`config.mk`:
```
export PLATFORM = ihp-sg13g2
export DESIGN_NAME = hilo_muldiv_unit
export DESIGN_NICKNAME = d
export VERILOG_FILES = /design/src/rtl/hilo_muldiv_unit_pkg.sv /design/src/rtl/hilo_muldiv_unit_iter_core.sv /design/src/rtl/hilo_muldiv_unit.sv
export SDC_FILE = /design/constraint.sdc
export NUM_CORES = 1
export LEC_CHECK = 0
export ABC_CLOCK_PERIOD_IN_PS = 6500
export BUFFER_PORTS_ARGS = -buffer_cell sg13g2_buf_2
export CORE_ASPECT_RATIO = 1.5
export CORE_MARGIN = 24
export CORE_UTILIZATION = 66
export DETAILED_ROUTE_END_ITERATION = 8
export MAX_ROUTING_LAYER = Metal4
export PLACE_DENSITY_LB_ADDON = 0.15
export SKIP_CTS_REPAIR_TIMING = 1
export SYNTH_ARGS = -nofsm -noshare
export SYNTH_HDL_FRONTEND = slang
export SYNTH_SLANG_ARGS = --single-unit
```
`constraint.sdc`:
```
create_clock -name clk -period 6.5 [get_ports clk]
set_input_delay 0.975 -clock clk [delete_from_list [all_inputs] [get_ports clk]]
set_output_delay 0.975 -clock clk [all_outputs]
set_load 0.01 [all_outputs]
```
`src/rtl/hilo_muldiv_unit_pkg.sv`:
```
// Shared ALU control codes and HI/LO unit types.
// Imported by the ALU control block and the HI/LO mult/div unit.
package hilo_muldiv_unit_pkg;

    localparam int HILO_WIDTH = 32;

    localparam logic [3:0] ALUCTL_AND  = 4'h0;
    localparam logic [3:0] ALUCTL_OR   = 4'h1;
    localparam logic [3:0] ALUCTL_ADD  = 4'h2;
    localparam logic [3:0] ALUCTL_MFHI = 4'h3;
    localparam logic [3:0] ALUCTL_MFLO = 4'h4;
    localparam logic [3:0] ALUCTL_MULT = 4'h5;
    localparam logic [3:0] ALUCTL_SUB  = 4'h6;
    localparam logic [3:0] ALUCTL_SLT  = 4'h7;
    localparam logic [3:0] ALUCTL_DIV  = 4'h8;
    localparam logic [3:0] ALUCTL_NOR  = 4'hC;

    typedef enum logic [1:0] {
        S_IDLE,
        S_MUL,
        S_DIV,
        S_FIX
    } hilo_state_t;

endpackage

```
`src/rtl/hilo_muldiv_unit_iter_core.sv`:
```
// Unsigned magnitude datapath: shift-add multiply or restoring divide.
// One bit per step; 'last' flags the final step of the run.
module hilo_iter_core
    import hilo_muldiv_unit_pkg::*;
#(
    parameter int WIDTH = HILO_WIDTH,
    parameter int CNT_W = 6
) (
    input  logic             clk,
    input  logic             rst_n,
    input  logic             start,
    input  logic             step,
    input  logic             is_div,
    input  logic [WIDTH-1:0] a_mag,
    input  logic [WIDTH-1:0] b_mag,
    output logic [WIDTH-1:0] upper,
    output logic [WIDTH-1:0] lower,
    output logic             last
);

    logic [WIDTH-1:0] up_q;
    logic [WIDTH-1:0] lo_q;
    logic [WIDTH-1:0] opd_q;
    logic [CNT_W-1:0] cnt_q;

    logic [WIDTH:0]   sum;
    logic [WIDTH:0]   shifted;
    logic [WIDTH-1:0] rem_sub;
    logic [WIDTH-1:0] nxt_up;
    logic [WIDTH-1:0] nxt_lo;

    // One iteration: mult adds/shifts right, div shifts left/subtracts.
    always_comb begin
        sum     = {1'b0, up_q} + (lo_q[0] ? {1'b0, opd_q} : '0);
        shifted = {up_q, lo_q[WIDTH-1]};
        rem_sub = shifted[WIDTH-1:0] - opd_q;
        nxt_up  = sum[WIDTH:1];
        nxt_lo  = {sum[0], lo_q[WIDTH-1:1]};
        if (is_div) begin
            if (shifted >= {1'b0, opd_q}) begin
                nxt_up = rem_sub;
                nxt_lo = {lo_q[WIDTH-2:0], 1'b1};
            end else begin
                nxt_up = shifted[WIDTH-1:0];
                nxt_lo = {lo_q[WIDTH-2:0], 1'b0};
            end
        end
    end

    // Work registers and iteration counter.
    always_ff @(posedge clk or negedge rst_n) begin
        if (!rst_n) begin
            up_q  <= '0;
            lo_q  <= '0;
            opd_q <= '0;
            cnt_q <= '0;
        end else if (start) begin
            up_q  <= '0;
            lo_q  <= a_mag;
            opd_q <= b_mag;
            cnt_q <= CNT_W'(WIDTH);
        end else if (step) begin
            up_q  <= nxt_up;
            lo_q  <= nxt_lo;
            cnt_q <= cnt_q - 1'b1;
        end
    end

    assign upper = up_q;
    assign lower = lo_q;
    assign last  = (cnt_q == CNT_W'(1));

endmodule

```
`src/rtl/hilo_muldiv_unit.sv`:
```
// EX-stage HI/LO unit: iterative signed mult/div, mfhi/mflo, stall.
// Owns HI/LO; signs are stripped on accept and restored in FIX.
module hilo_muldiv_unit
    import hilo_muldiv_unit_pkg::*;
#(
    parameter int WIDTH = HILO_WIDTH,
    parameter int CNT_W = 6
) (
    input  logic             clk,
    input  logic             rst_n,
    input  logic [3:0]       ALUCtl,
    input  logic             En,
    input  logic [WIDTH-1:0] A,
    input  logic [WIDTH-1:0] B,
    output logic [WIDTH-1:0] Result,
    output logic             Busy,
    output logic             Stall,
    output logic             DivByZero,
    output logic [WIDTH-1:0] HiOut,
    output logic [WIDTH-1:0] LoOut
);

    hilo_state_t state_q, state_d;

    logic [WIDTH-1:0] hi_q, lo_q;
    logic             sign_a_q, sign_b_q, op_div_q, dbz_q;
    logic             is_mult, is_div, is_hilo;
    logic             accept, dbz, start, step, last;
    logic [WIDTH-1:0] a_mag, b_mag, core_up, core_lo;
    logic [2*WIDTH-1:0] prod, prod_s;
    logic [WIDTH-1:0] quot_s, rem_s;

    assign is_mult = (ALUCtl == ALUCTL_MULT);
    assign is_div  = (ALUCtl == ALUCTL_DIV);
    assign is_hilo = is_mult | is_div |
                     (ALUCtl == ALUCTL_MFHI) | (ALUCtl == ALUCTL_MFLO);

    assign Busy   = (state_q != S_IDLE);
    assign accept = (state_q == S_IDLE) & En & (is_mult | is_div);
    assign dbz    = accept & is_div & (B == '0);
    assign start  = accept & ~dbz;
    assign Stall  = En & Busy & is_hilo;

    assign a_mag = A[WIDTH-1] ? -A : A;
    assign b_mag = B[WIDTH-1] ? -B : B;

    hilo_iter_core #(
        .WIDTH (WIDTH),
        .CNT_W (CNT_W)
    ) u_core (
        .clk    (clk),
        .rst_n  (rst_n),
        .start  (start),
        .step   (step),
        .is_div (op_div_q),
        .a_mag  (a_mag),
        .b_mag  (b_mag),
        .upper  (core_up),
        .lower  (core_lo),
        .last   (last)
    );

    // Sign restoration applied when the FIX state commits HI/LO.
    always_comb begin
        prod   = {core_up, core_lo};
        prod_s = (sign_a_q ^ sign_b_q) ? -prod : prod;
        quot_s = (sign_a_q ^ sign_b_q) ? -core_lo : core_lo;
        rem_s  = sign_a_q ? -core_up : core_up;
    end

    // FSM state register.
    always_ff @(posedge clk or negedge rst_n) begin
        if (!rst_n) state_q <= S_IDLE;
        else        state_q <= state_d;
    end

    // Next state and iteration enable.
    always_comb begin
        state_d = state_q;
        step    = 1'b0;
        unique case (state_q)
            S_IDLE: if (start) state_d = is_div ? S_DIV : S_MUL;
            S_MUL, S_DIV: begin
                step = 1'b1;
                if (last) state_d = S_FIX;
            end
            S_FIX:  state_d = S_IDLE;
            default: state_d = S_IDLE;
        endcase
    end

    // Operand signs, HI/LO and divide-by-zero pulse.
    always_ff @(posedge clk or negedge rst_n) begin
        if (!rst_n) begin
            hi_q     <= '0;
            lo_q     <= '0;
            sign_a_q <= 1'b0;
            sign_b_q <= 1'b0;
            op_div_q <= 1'b0;
            dbz_q    <= 1'b0;
        end else begin
            dbz_q <= dbz;
            if (dbz) begin
                hi_q <= A;
                lo_q <= '1;
            end else if (start) begin
                sign_a_q <= A[WIDTH-1];
                sign_b_q <= B[WIDTH-1];
                op_div_q <= is_div;
            end else if (state_q == S_FIX) begin
                if (op_div_q) begin
                    hi_q <= rem_s;
                    lo_q <= quot_s;
                end else begin
                    hi_q <= prod_s[2*WIDTH-1:WIDTH];
                    lo_q <= prod_s[WIDTH-1:0];
                end
            end
        end
    end

    // mfhi/mflo read path, zero otherwise.
    always_comb begin
        Result = '0;
        if (En && !Busy) begin
            if (ALUCtl == ALUCTL_MFHI) Result = hi_q;
            else if (ALUCtl == ALUCTL_MFLO) Result = lo_q;
        end
    end

    assign DivByZero = dbz_q;
    assign HiOut     = hi_q;
    assign LoOut     = lo_q;

endmodule

```
`ihp-sg13g2_excerpts/config.mk`:
```
# From ihp-sg13g2/config.mk (excerpt)
# The design's config.mk overrides what is set with ?=.
export DONT_USE_CELLS += \
sg13g2_lgcp_1 \
sg13g2_sighold \
sg13g2_slgcp_1 \
sg13g2_dfrbp_2
export MIN_ROUTING_LAYER    ?= Metal2
export MAX_ROUTING_LAYER    ?= Metal5
```
`ihp-sg13g2_excerpts/tech.lef`:
```
# From ihp-sg13g2/lef/sg13g2_tech.lef (excerpt)
LAYER Metal1
  TYPE ROUTING ;
  DIRECTION HORIZONTAL ;
  PITCH 0.42 ;
  WIDTH 0.16 ;
END Metal1
LAYER Metal2
  TYPE ROUTING ;
  DIRECTION VERTICAL ;
  PITCH 0.48 ;
  WIDTH 0.20 ;
END Metal2
LAYER Metal3
  TYPE ROUTING ;
  DIRECTION HORIZONTAL ;
  PITCH 0.42 ;
  WIDTH 0.20 ;
END Metal3
LAYER Metal4
  TYPE ROUTING ;
  DIRECTION VERTICAL ;
  PITCH 0.48 ;
  WIDTH 0.20 ;
END Metal4
LAYER Metal5
  TYPE ROUTING ;
  DIRECTION HORIZONTAL ;
  PITCH 0.42 ;
  WIDTH 0.20 ;
END Metal5
# From ihp-sg13g2/lef/sg13g2_stdcell.lef (excerpt)
SITE CoreSite
  CLASS CORE ;
  SIZE 0.48 BY 3.78 ;
END CoreSite
```
`ihp-sg13g2_excerpts/setRC.tcl`:
```
# From ihp-sg13g2/setRC.tcl (excerpt)
# kohm/um and pF/um, for estimates until the routed wires are extracted.
set_layer_rc -layer Metal2 -resistance 2.53519E-03 -capacitance 1.69121E-04
set_layer_rc -layer Metal3 -resistance 1.54329E-03 -capacitance 1.82832E-04
set_layer_rc -layer Metal4 -resistance 6.31424E-04 -capacitance 1.66454E-04
set_layer_rc -layer Metal5 -resistance 6.84051E-04 -capacitance 8.57431E-05
set_wire_rc -signal -resistance 2.07259E-03 -capacitance 1.73072E-04
set_wire_rc -clock -resistance 2.48603E-03 -capacitance 1.44812E-04
```
`ihp-sg13g2_excerpts/cells.lib`:
```
/* An excerpt, not the whole library; the values are those that the flow read. It holds, for a
   selection of cell families, the type with the most total area after synthesis of the first run.
   It also covers part of the worst setup path after layout of the first run. Some of that path's
   arcs have their delay table, with only the index points near the path's slews and loads. Of an
   arc's conditions, only those that set its delay on the path are kept. Everything else is left
   out. */
/* ihp-sg13g2/lib/sg13g2_stdcell_typ_1p20V_25C.lib */
library (sg13g2_stdcell_typ_1p20V_25C) {
  delay_model : table_lookup;
  capacitive_load_unit (1,pf);
  leakage_power_unit : "1pW";
  time_unit : "1ns";
  voltage_unit : "1V";
  input_threshold_pct_fall : 50;
  input_threshold_pct_rise : 50;
  nom_temperature : 25;
  nom_voltage : 1.2;
  output_threshold_pct_fall : 50;
  output_threshold_pct_rise : 50;
  slew_lower_threshold_pct_fall : 20;
  slew_lower_threshold_pct_rise : 20;
  slew_upper_threshold_pct_fall : 80;
  slew_upper_threshold_pct_rise : 80;
  operating_conditions (sg13g2_stdcell_typ_1p20V_25C) {
    process : 1;
    temperature : 25;
    voltage : 1.2;
  }
  lu_table_template (TIMING_DELAY_7x7ds1) {
    variable_1 : input_net_transition;
    variable_2 : total_output_net_capacitance;
  }
  cell (sg13g2_buf_1) {
    area : 7.2576;
    cell_leakage_power : 110.317;
    pin (X) {
      direction : "output";
      function : "A";
      timing () {
        related_pin : "A";
        timing_sense : positive_unate;
        timing_type : combinational;
        cell_rise (TIMING_DELAY_7x7ds1) {
          index_1 ("0.0966, 0.174, 0.3294, 0.6408, 1.263");
          index_2 ("0.0234, 0.039, 0.0648, 0.108");
          values ( \
            "0.149228, 0.192875, 0.26469, 0.385024", \
            "0.170779, 0.214343, 0.286279, 0.406452", \
            "0.202704, 0.246186, 0.317797, 0.437829", \
            "0.249008, 0.292117, 0.363637, 0.483223", \
            "0.315172, 0.358203, 0.429152, 0.5489" \
          );
        }
      }
    }
    pin (A) {
      direction : "input";
      capacitance : 0.00226339;
    }
  }
  cell (sg13g2_dfrbpq_1) {
    area : 48.9888;
    cell_leakage_power : 510.516;
    pin (Q) {
      direction : "output";
      function : "IQ";
    }
    pin (CLK) {
      direction : "input";
      capacitance : 0.00276968;
    }
    pin (D) {
      direction : "input";
      capacitance : 0.00141962;
    }
    pin (RESET_B) {
      direction : "input";
      capacitance : 0.00508666;
    }
    ff (IQ,IQN) {
      clear : "RESET_B'";
      clocked_on : "CLK";
      next_state : "D";
    }
  }
  cell (sg13g2_mux2_1) {
    area : 18.144;
    pin (X) {
      direction : "output";
      function : "(!S*A0)+(S*A1)";
      timing () {
        related_pin : "S";
        timing_sense : negative_unate;
        timing_type : combinational;
        when : "(A0 * !A1)";
        cell_fall (TIMING_DELAY_7x7ds1) {
          index_1 ("0.174, 0.3294");
          index_2 ("0.001, 0.0234");
          values ( \
            "0.193266, 0.259153", \
            "0.223782, 0.289763" \
          );
        }
      }
    }
    pin (A0) {
      direction : "input";
      capacitance : 0.00278055;
    }
    pin (A1) {
      direction : "input";
      capacitance : 0.00288461;
    }
    pin (S) {
      direction : "input";
      capacitance : 0.00505031;
    }
  }
  cell (sg13g2_nand2b_2) {
    area : 14.5152;
    pin (Y) {
      direction : "output";
      function : "!(!A_N*B)";
      timing () {
        related_pin : "B";
        timing_sense : negative_unate;
        timing_type : combinational;
        cell_fall (TIMING_DELAY_7x7ds1) {
          index_1 ("0.0186, 0.0966, 0.174");
          index_2 ("0.001, 0.0468");
          values ( \
            "0.0274965, 0.129096", \
            "0.0485484, 0.170376", \
            "0.0602434, 0.206255" \
          );
        }
      }
    }
    pin (A_N) {
      direction : "input";
      capacitance : 0.00219968;
    }
    pin (B) {
      direction : "input";
      capacitance : 0.00561566;
    }
  }
  cell (sg13g2_nor4_2) {
    area : 21.7728;
    pin (Y) {
      direction : "output";
      function : "!(A+B+C+D)";
      timing () {
        related_pin : "D";
        timing_sense : negative_unate;
        timing_type : combinational;
        cell_rise (TIMING_DELAY_7x7ds1) {
          index_1 ("0.0186, 0.0966, 0.174, 0.3294");
          index_2 ("0.001, 0.0468");
          values ( \
            "0.0622659, 0.339914", \
            "0.0865372, 0.365531", \
            "0.10441, 0.392836", \
            "0.129409, 0.45039" \
          );
        }
      }
    }
    pin (A) {
      direction : "input";
      capacitance : 0.00575888;
    }
    pin (B) {
      direction : "input";
      capacitance : 0.00571716;
    }
    pin (C) {
      direction : "input";
      capacitance : 0.00567206;
    }
    pin (D) {
      direction : "input";
      capacitance : 0.00553397;
    }
  }
  cell (sg13g2_o21ai_1) {
    area : 9.072;
    cell_leakage_power : 126.64;
    pin (Y) {
      direction : "output";
      function : "!((A1+A2)*B1)";
    }
    pin (A1) {
      direction : "input";
      capacitance : 0.00337155;
    }
    pin (A2) {
      direction : "input";
      capacitance : 0.0033406;
    }
    pin (B1) {
      direction : "input";
      capacitance : 0.00320963;
    }
  }
  cell (sg13g2_or3_1) {
    area : 12.7008;
    pin (X) {
      direction : "output";
      function : "(A+B+C)";
      timing () {
        related_pin : "C";
        timing_sense : positive_unate;
        timing_type : combinational;
        cell_fall (TIMING_DELAY_7x7ds1) {
          index_1 ("0.0186, 0.0966, 0.174");
          index_2 ("0.001, 0.0234");
          values ( \
            "0.11264, 0.18736", \
            "0.141305, 0.216676", \
            "0.164365, 0.241043" \
          );
        }
      }
    }
    pin (A) {
      direction : "input";
      capacitance : 0.00259423;
    }
    pin (B) {
      direction : "input";
      capacitance : 0.00252763;
    }
    pin (C) {
      direction : "input";
      capacitance : 0.00240308;
    }
  }
  cell (sg13g2_xnor2_1) {
    area : 14.5152;
    cell_leakage_power : 194.767;
    pin (Y) {
      direction : "output";
      function : "!(A^B)";
    }
    pin (A) {
      direction : "input";
      capacitance : 0.00562179;
    }
    pin (B) {
      direction : "input";
      capacitance : 0.00508831;
    }
  }
}
```
# Use of the excerpt's cells after synthesis of the first run
[synth_cell_usage] cell_type="dfrbpq_1" n=172 area_um2=8426.1
[synth_cell_usage] cell_type="xnor2_1" n=174 area_um2=2525.6
[synth_cell_usage] cell_type="o21ai_1" n=246 area_um2=2231.7
[synth_cell_usage] cell_type="buf_1" n=261 area_um2=1894.2
[synth_cell_usage] cell_type="mux2_1" n=25 area_um2=453.6
[synth_cell_usage] cell_type="nor4_2" n=6 area_um2=130.6
[synth_cell_usage] cell_type="or3_1" n=9 area_um2=114.3
[synth_cell_usage] cell_type="nand2b_2" n=1 area_um2=14.5
[synth_cell_usage] cell_type="other types (26)" n=1332 area_um2=12411.0
[synth_cell_usage] cell_type="all cells" n=2226 area_um2=28201.7

# Worst setup path after layout of the first run, arc by arc
# Extracted parasitics: loads include the wires, and delays are computed at the effective capacitance, not at the whole load.
[layout_path_start] path_kind="input port to flip-flop" input_arrival_ns=0.9750
[layout_path_arcs] cell_type="buf_2" pins="A->X" edge_in_out="fall->fall" wire_delay_in_ns=0.0000 input_transition_ns=0.0001 fanout=4 load_cap_pF=0.0183 arc_delay_ns=0.0754
[layout_path_arcs] cell_type="or4_1" pins="A->X" edge_in_out="fall->fall" wire_delay_in_ns=0.0002 input_transition_ns=0.0394 fanout=4 load_cap_pF=0.0202 arc_delay_ns=0.2677
[layout_path_arcs] cell_type="nor4_2" pins="D->Y" edge_in_out="fall->rise" wire_delay_in_ns=0.0002 input_transition_ns=0.1008 fanout=2 load_cap_pF=0.0117 arc_delay_ns=0.1530
[layout_path_arcs] cell_type="nand2b_2" pins="B->Y" edge_in_out="rise->fall" wire_delay_in_ns=0.0001 input_transition_ns=0.1604 fanout=4 load_cap_pF=0.0156 arc_delay_ns=0.1033
[layout_path_arcs] cell_type="or4_1" pins="D->X" edge_in_out="fall->fall" wire_delay_in_ns=0.0001 input_transition_ns=0.0785 fanout=3 load_cap_pF=0.0136 arc_delay_ns=0.2092
[layout_path_arcs] cell_type="or3_1" pins="C->X" edge_in_out="fall->fall" wire_delay_in_ns=0.0003 input_transition_ns=0.0756 fanout=3 load_cap_pF=0.0179 arc_delay_ns=0.1899
[layout_path_arcs] cell_type="nor4_2" pins="D->Y" edge_in_out="fall->rise" wire_delay_in_ns=0.0004 input_transition_ns=0.0804 fanout=5 load_cap_pF=0.0221 arc_delay_ns=0.2100
[layout_path_arcs] cell_type="nand4_1" pins="B->Y" edge_in_out="rise->fall" wire_delay_in_ns=0.0003 input_transition_ns=0.2380 fanout=3 load_cap_pF=0.0149 arc_delay_ns=0.2554
[layout_path_arcs] cell_type="or4_1" pins="D->X" edge_in_out="fall->fall" wire_delay_in_ns=0.0003 input_transition_ns=0.2114 fanout=5 load_cap_pF=0.0360 arc_delay_ns=0.3208
[layout_path_arcs] cell_type="nor4_1" pins="A->Y" edge_in_out="fall->rise" wire_delay_in_ns=0.0011 input_transition_ns=0.1424 fanout=7 load_cap_pF=0.0440 arc_delay_ns=0.6631
[layout_path_arcs] cell_type="buf_1" pins="A->X" edge_in_out="rise->rise" wire_delay_in_ns=0.0008 input_transition_ns=0.7672 fanout=8 load_cap_pF=0.0432 arc_delay_ns=0.3161
[layout_path_arcs] cell_type="buf_1" pins="A->X" edge_in_out="rise->rise" wire_delay_in_ns=0.0012 input_transition_ns=0.1843 fanout=8 load_cap_pF=0.0411 arc_delay_ns=0.2222
[layout_path_arcs] cell_type="buf_1" pins="A->X" edge_in_out="rise->rise" wire_delay_in_ns=0.0004 input_transition_ns=0.1731 fanout=8 load_cap_pF=0.0487 arc_delay_ns=0.2406
[layout_path_arcs] cell_type="mux2_1" pins="S->X" edge_in_out="rise->fall" wire_delay_in_ns=0.0008 input_transition_ns=0.2035 fanout=1 load_cap_pF=0.0051 arc_delay_ns=0.2111
[layout_capture] arrival_ns=4.4193 required_time_ns=6.7579 setup_slack_ns=2.3386

==> summary.md, run 1 <==
The run finished, with violations left. The checks that failed: fanout limit. The post-synthesis area per instance was 12.7 sq um; the number of global-route vias before repair was 15000. Worst IR drop on VDD: 8420 uV. The iteration count of the initial detailed-routing pass was 5. Number of H-tree levels: 5. The sum of negative setup slack came out at 0 ns.

The critical path goes through buf_2, or4_1, nor4_2, nand2b_2, or4_1, or3_1, nor4_2, nand4_1, or4_1, nor4_1, buf_1, buf_1, buf_1, mux2_1. The number of antenna violations at the first check in global routing was 0. The Metal2 usage in global routing came out at 34.9%.

The final critical-path required period is 4.16 ns, and the final net count is 2441. Entering global routing, the biggest net connects 17 pins. The detail route stage leaves a number of antenna-violating nets equal to 0. Number of placement rows: 66. The start point of the worst hold path is u_core.opd_q[10]. The worst hold path cell count is 2, and the count of pins on the block boundary is 170. The worst setup path category was primary input to flip-flop. In this run the most used layer during global routing was Metal2.

Max-cap check violation count: 0. The Metal3 usage in global routing was 19.3%; the share of synthesized area occupied by flip-flops and latches was 29.9%. The placeable core area was 0.0420 sq mm. Setup repair after global routing left no endpoint under its margin.

Tap insertion was completed with 0 tapcells. Input and output buffers added on the ports amount to 169. The part of the cycle the worst path needs is 64.0%. Dividing the detail-routed wire length by the instance count gives 27.7 um.

The longest clock path from root to sink contains 3 buffers. The worst setup path is captured at a flip-flop. Endpoint of the worst-slack reg-to-reg timing path: HiOut[27]. The post-route netlist has 9.83% of its cells at a drive strength greater than 1.

TritonCTS built the clock tree. Among cell families on the critical path, the largest total delay comes from simple AND/OR/NAND/NOR gates. The count of state elements after synthesis is 172.

Summed over all layers, the global routing overflow is 0. For this configuration, the core starts out at a cell density of 67.1%. The slowest stage of the critical path belongs to the cell nor4_1.

In this design, the stage delay of the slowest critical-path cell is 0.66 ns. Global routing consumed, on the Metal4 layer, 0.876% of the routing resources. The routed design has 66000 um of wire. For the amount of wire on Metal4 after detailed routing, the log shows 5120 um. The post-synthesis instance total came out at 2226. Endpoint with the worst hold slack: u_core.opd_q[10]. For the count of warnings emitted by yosys, the log shows 1. The startpoint class of the critical path was a primary input.

After filler insertion, the fill cell instance count of the layout stands at 2058. Along the worst path, the maximum fanout reaches 8. The routed design uses 27900 um of Metal3 wire. The via density per instance works out to 6.80.

The tools report the beginning of the worst register-to-register path as u_core.lower[1]. For the arrival time at the worst endpoint, the log shows 4.42 ns. TritonCTS created 49 clock buffers. Detailed routing inserted a total of 16200 vias. The commonest register cell after synthesis was dfrbpq_1.

The static leakage power was 893 nW; the transition time at the pin with the least slew margin was 0.767 ns. The worst pin sits at a relative slew slack of 69.4%. The max-fanout violation count came out at 1. For the final database, setup skew stands at 0.0105 ns.

After the first detailed-routing iteration, the DRC count stood at 1214. In this run the cell area measured after placement is 0.0290 sq mm. The path class of the tightest hold or removal check is flip-flop to flip-flop. For this run, design rule violations remaining after detail routing come to 0. The first global-routing pass estimated 103000 um of wire.

The floorplan step defined a die boundary enclosing 0.0653 sq mm. The master cell of the clock root buffer was buf_8. The final standard cell utilization of the core is 72.6%, and the finished layout cell area is 0.0305 sq mm. The cell depth of the worst flop-to-flop path was 13; the clock latency at the later pin of the worst-skew pair was 0.38 ns. The number of buffers and inverters on the critical path is 4. The antenna diode instance count was 0; the post-synthesis cell type count was 34. The run gives 172 as the number of clock sinks. The routed length on Metal2 was 33000 um; the clock transition time at the flip-flop clock pins of the worst setup and hold paths was 0.03 ns.

The number of hold violations in the final report was 0. The data required time at the worst endpoint is 6.76 ns. Setup violations remaining at the end of the flow were counted as 0.

In this run the register-to-register setup slack is 3.12 ns. The cell area after synthesis came out at 0.0282 sq mm. Summed over all nets, the half-perimeter wirelength after detailed placement is 53300 um. The total global routing track utilization came out at 18.4%. The die is 301 um tall. The global placement routability congestion was 0.738. Number of slew-limit violations in the final report: 0. The logs give 2297 for the net count after synthesis and 0.285 ns for the worst hold slack. In this run the power density over the cells is 247 mW/mm^2. The die outline width was 217 um; the peak clock frequency supported by timing was 240 MHz.

Relative to the synthesized area, the layout overhead comes to 8.22%.
Yosys cell counts, types with 4 or more instances:
cell type	instances	area, sq um
buf_4	12	174
nand2_1	229	1660
nand2b_1	52	472
and3_1	12	152
dfrbpq_1	172	8430
and2_1	35	318
inv_1	81	441
xor2_1	83	1200
nand4_1	16	174
a21o_1	25	318
buf_1	261	1890
xnor2_1	174	2530
a22oi_1	82	890
or4_1	9	131
o21ai_1	246	2230
nand3b_1	15	191
nor2b_1	52	472
nand3_1	39	354
buf_8	6	142
a21oi_1	176	1600
nor4_1	24	261
nor3_1	78	708
mux2_1	25	454
nor2_1	191	1390
or3_1	9	114
nor4_2	6	131
or2_1	24	218
a221oi_1	52	755
buf_2	26	236
nor2_2	7	76.2
and4_1	4	58.1
cell families after synthesis:
kind of cell | share of synthesized area [%]
xor gates and xnor gates | 13.2
DFF | 29.9
buffers and inverters | 10.2
muxes | 1.61
AOI/OAI and AO/OA | 20.5
and+or+nand+nor | 24.5
worst max path at each step:
stage / slack, ns / startpoint / end / cells past startpoint
floorplan: 3.07 / B[1] / u_core.lower[15] / 21
global placement: 2.07 / B[1] / HiOut[6] / 14
detailed placement: 1.99 / B[1] / HiOut[9] / 14
CTS: 2.36 / B[1] / HiOut[9] / 14
global route: 2.05 / B[1] / HiOut[9] / 14
finish: 2.34 / B[1] / HiOut[9] / 14
worst min-delay path, delay by kind of cell, from the launching register on:
family | cells | cell delay, ns
AO/OA/AOI/OAI | 1 | 0.04
AND/OR/NAND/NOR | 1 | 0.04
flip-flops | 1 | 0.18
area by class of cell:
class | count | area (sq um) | share of cell area, %
Inverter | 81 | 441 | 1.44
Clock buffer | 49 | 1500 | 4.93
Multi-Input combinational cell | 1668 | 16900 | 55.3
Timing Repair Buffer | 398 | 3200 | 10.5
Clock inverter | 12 | 65.3 | 0.214
Sequential cell | 172 | 8430 | 27.6
registers in the layout (all words and copies together), names as in the netlist:
signal and count:
state_q 2, HiOut 32, u_core.upper 32, op_div_q 1, u_core.lower 32, sign_a_q 1, sign_b_q 1, LoOut 32
u_core.cnt_q 6, DivByZero 1, u_core.opd_q 32
report_power, final:
part	internal, mW	switching [mW]	total, mW
registers	2.13	0.377	2.51
logic	1.56	2.38	3.94
clock network	0.736	0.359	1.10
total	4.43	3.11	7.54
cell usage in the layout (no fill, tap or decap), types with 4 or more instances in the layout:
master,n
a21oi_1,176
buf_8,33
and2_1,35
buf_1,229
nand2b_1,52
buf_2,169
xor2_1,83
a22oi_1,82
xnor2_1,174
nand4_1,16
nor3_1,78
dfrbpq_1,172
nor2b_1,52
a221oi_1,52
nand3b_1,15
and3_1,12
or3_1,9
nor2_1,191
mux2_1,25
inv_1,93
a21o_1,25
nand2_1,229
nor4_1,24
nor2_2,7
nor4_2,6
nand3_1,39
or4_1,9
o21ai_1,246
or2_1,24
buf_16,16
and4_1,4
metrics by stage:
step	setup slack [ns]	cells	power, mW
6_report	2.34	2380	7.54
2_1_floorplan	3.07	2226	5.38
5_1_grt	2.05	2380	8.03
4_1_cts	2.36	2380	7.47
3_3_place_gp	2.07	2319	6.24
3_5_place_dp	1.99	2319	6.35
layer usage:
layer | up-vias | share of wire (%)
Metal5 | - | 0
Metal4 | 0 | 7.8
Metal3 | 777 | 42
Metal2 | 7485 | 50
Metal1 | 7925 | -
No activity file was read; power rests on OpenSTA's default activity.
==> inputs of run 2 (changes only) <==
ABC_CLOCK_PERIOD_IN_PS = 3500   (was 6500)
CORE_UTILIZATION = 56   (was 66)
clock period = 3.5 ns   (was 6.5 ns; I/O delays follow)
==> summary.md, run 2 (same netlist as run 1, synthesis figures left out) <==
The flow ran to the end, but the final reports show violations. The final reports fail on fanout limit. The number of slew-limit violations in the final report came out at 0. The later pin in the worst-skew pair is clocked with a latency of 0.39 ns. The placeable core area is 0.0498 sq mm.

TritonCTS built the clock tree. The number of hold violations in the final report was 0. Detailed placement ended at an HPWL of 55300 um. The path class of the tightest hold or removal check is flip-flop to flip-flop. In this run the most critical hold path is launched from u_core.opd_q[14]. After global routing the overflow that remains totals 0. Kind of end point of the critical path: a flip-flop. In this run switching power makes up 41.0% of total power.

The clock passes through at most 3 buffers. For the max-fanout violation count, the log shows 1. The tools report the beginning of the worst register-to-register path as u_core.lower[0].

The initial cell density of the core was 56.7%; the sum of negative setup slack was 0 ns. Setup violations remaining at the end of the flow were counted as 0. For the static leakage power, the log shows 1340 nW. The detailed router finished its first iteration with 1224 violations. Traced cell by cell, the critical path runs through or4_1, or4_1, nor4_1, nand4_1, nor4_2, and4_1, a21oi_1, buf_1, nor3_1, and2_1, a21oi_1, xnor2_1, a21oi_1, mux2_1.

Port buffering added 169 buffers. The highest fanout seen on the critical path works out to 7. The maximum cell stage delay along the critical path is 0.29 ns, and the placed cell area is 0.0292 sq mm. The critical path is of the flip-flop to flip-flop type. Dividing the detail-routed wire length by the instance count gives 28.0 um. The iteration count of the initial detailed-routing pass is 5, and the global placement routability congestion is 0.712. The worst-case headroom to the max-slew limit was 77.0%. Across all register-to-register paths, the minimum setup slack is 0.47 ns. The area growth from synthesis to final layout works out to 9.06%.

The max-cap check violation count came out at 0. The top cell types in the final layout, fill and taps aside, are o21ai_1 (246), buf_1 (242), nand2_1 (229), nor2_1 (191), buf_2 (178). After detailed routing, the number of remaining DRC violations is 0. The tools report the total routed wirelength as 67400 um. The logs give 3.76 ns for the data required time at the worst endpoint and 2466 for the final net count. The worst setup path is launched from a flip-flop.

The layout has 2784 filler cells. Of the available clock period, the critical path in the final layout requires 86.6%. For the switching power, the log shows 5.75 mW. Row generation in the floorplan step produced 72 rows. The slowest library cell on the worst path is nand4_1. The total global routing track utilization is 16.3%. Power spread over the standard cell area amounts to 455 mW/mm^2. Setup repair after global routing left no endpoint under its margin. The relative contribution of sequential cells to total power is 33.4%, and the via density per instance is 6.65.

The via count was 16000. After layout, the minimum clock period comes to 3.03 ns. The fraction of layout instances using a drive strength above 1 is 10.2%, and the post-route antenna net violation count is 0. The clock skew after layout is 0.0140 ns, and the transition time at the pin with the least slew margin is 0.576 ns.

The worst hold path cell count was 2; the worst IR drop on VDD was 8370 uV. The cell sitting at the root of the clock tree is a buf_8. The endpoint identified for the worst register-to-register timing path is HiOut[27].

STA puts the critical path data arrival time at 3.30 ns. The number of antenna diodes in the final layout is 0. The clock tree synthesis step divided the H-tree into 5 levels. The first global-routing pass estimated 103000 um of wire.

The run gives 15100 as the number of global-route vias before repair. The logs give 0.0747 sq mm for the die area and 0.0308 sq mm for the finished layout cell area. Entering global routing, the biggest net connects 17 pins.

For the final standard cell utilization of the core, the log shows 61.8%. After clock tree synthesis, the clock-pin slew on the worst setup and hold paths is 0.03 ns. The design received a total of 0 well taps at floorplan.

The portion of total power attributed to combinational logic is 52.1%. The die outline width is 231 um, and the cell depth of the worst flop-to-flop path is 14. In this run the vertical extent of the chip is 323 um.

The run gives 0 as the number of antenna violations at the first check in global routing. Leaving out fill and tap cells, the most frequent cell in the layout is o21ai_1. TritonCTS created 49 clock buffers.

The design internal power is 8.26 mW, and the number of clock sinks is 172. The worst hold path terminates at u_core.opd_q[14]. The clock network accounts for 14.5% of the total power.

Based on the critical path, the design can be clocked at up to 330 MHz. The cell with the most instances on the worst path was a21oi_1. Count of pins on the block boundary: 170.
-- run 2: power by group through the flow --
stage	Clock [mW]	Combinational, mW	Sequential, mW
CTS	2.04	7.23	4.67
global route	2.13	8.07	4.78
finish	2.03	7.30	4.68
global placement	0	7.06	4.67
floorplan	0	5.77	4.22
detailed placement	0	7.20	4.69
-- run 2: per-layer routing --
| metal | global-route usage, % | wire (um) |
|---|---|---|
| Metal2 | 30.7 | 33600 |
| Metal3 | 17.7 | 29200 |
| Metal4 | 0.259 | 4680 |
| Metal5 | - | 0 |
-- run 2: worst max-delay path by stage --
stage                       end  depth (start not counted)  slack [ns]       startpoint
2_1_floorplan  u_core.lower[15]                         21        0.52             B[1]
3_3_place_gp    u_core.opd_q[6]                         15        0.20             B[0]
3_5_place_dp    u_core.lower[3]                         15        0.12             B[1]
4_1_cts               HiOut[27]                         14        0.48  u_core.lower[0]
5_1_grt               HiOut[27]                         14        0.22  u_core.lower[0]
6_report              HiOut[27]                         14        0.47  u_core.lower[0]
-- run 2: through the flow --
stage                     hold WS, ns  total power [mW]  cells  setup WS (ns)
final                           0.302              14.0   2405          0.468
after global routing            0.295              15.0   2405          0.224
after CTS                       0.292              14.0   2405          0.479
after detailed placement        0.296              11.9   2344          0.117
after global placement          0.297              11.7   2344          0.201
after floorplan                 0.298              10.0   2226          0.518
-- run 2: worst max-delay path, delay by kind of cell, from the launching register on --
family,cells,cell delay [ns]
AO/OA/AOI/OAI,3,0.29
buffers and inverters,1,0.16
XOR/XNOR,1,0.15
flip-flops,1,0.26
multiplexers,1,0.12
AND/OR/NAND/NOR,8,1.94
-- run 2: layout make-up --
cell class | count | area, sq um | area share (%)
Timing Repair Buffer | 423 | 3430 | 11.2
Sequential cell | 172 | 8430 | 27.4
Clock inverter | 12 | 65.3 | 0.212
Clock buffer | 49 | 1500 | 4.89
Inverter | 81 | 441 | 1.43
Multi-Input combinational cell | 1668 | 16900 | 54.9
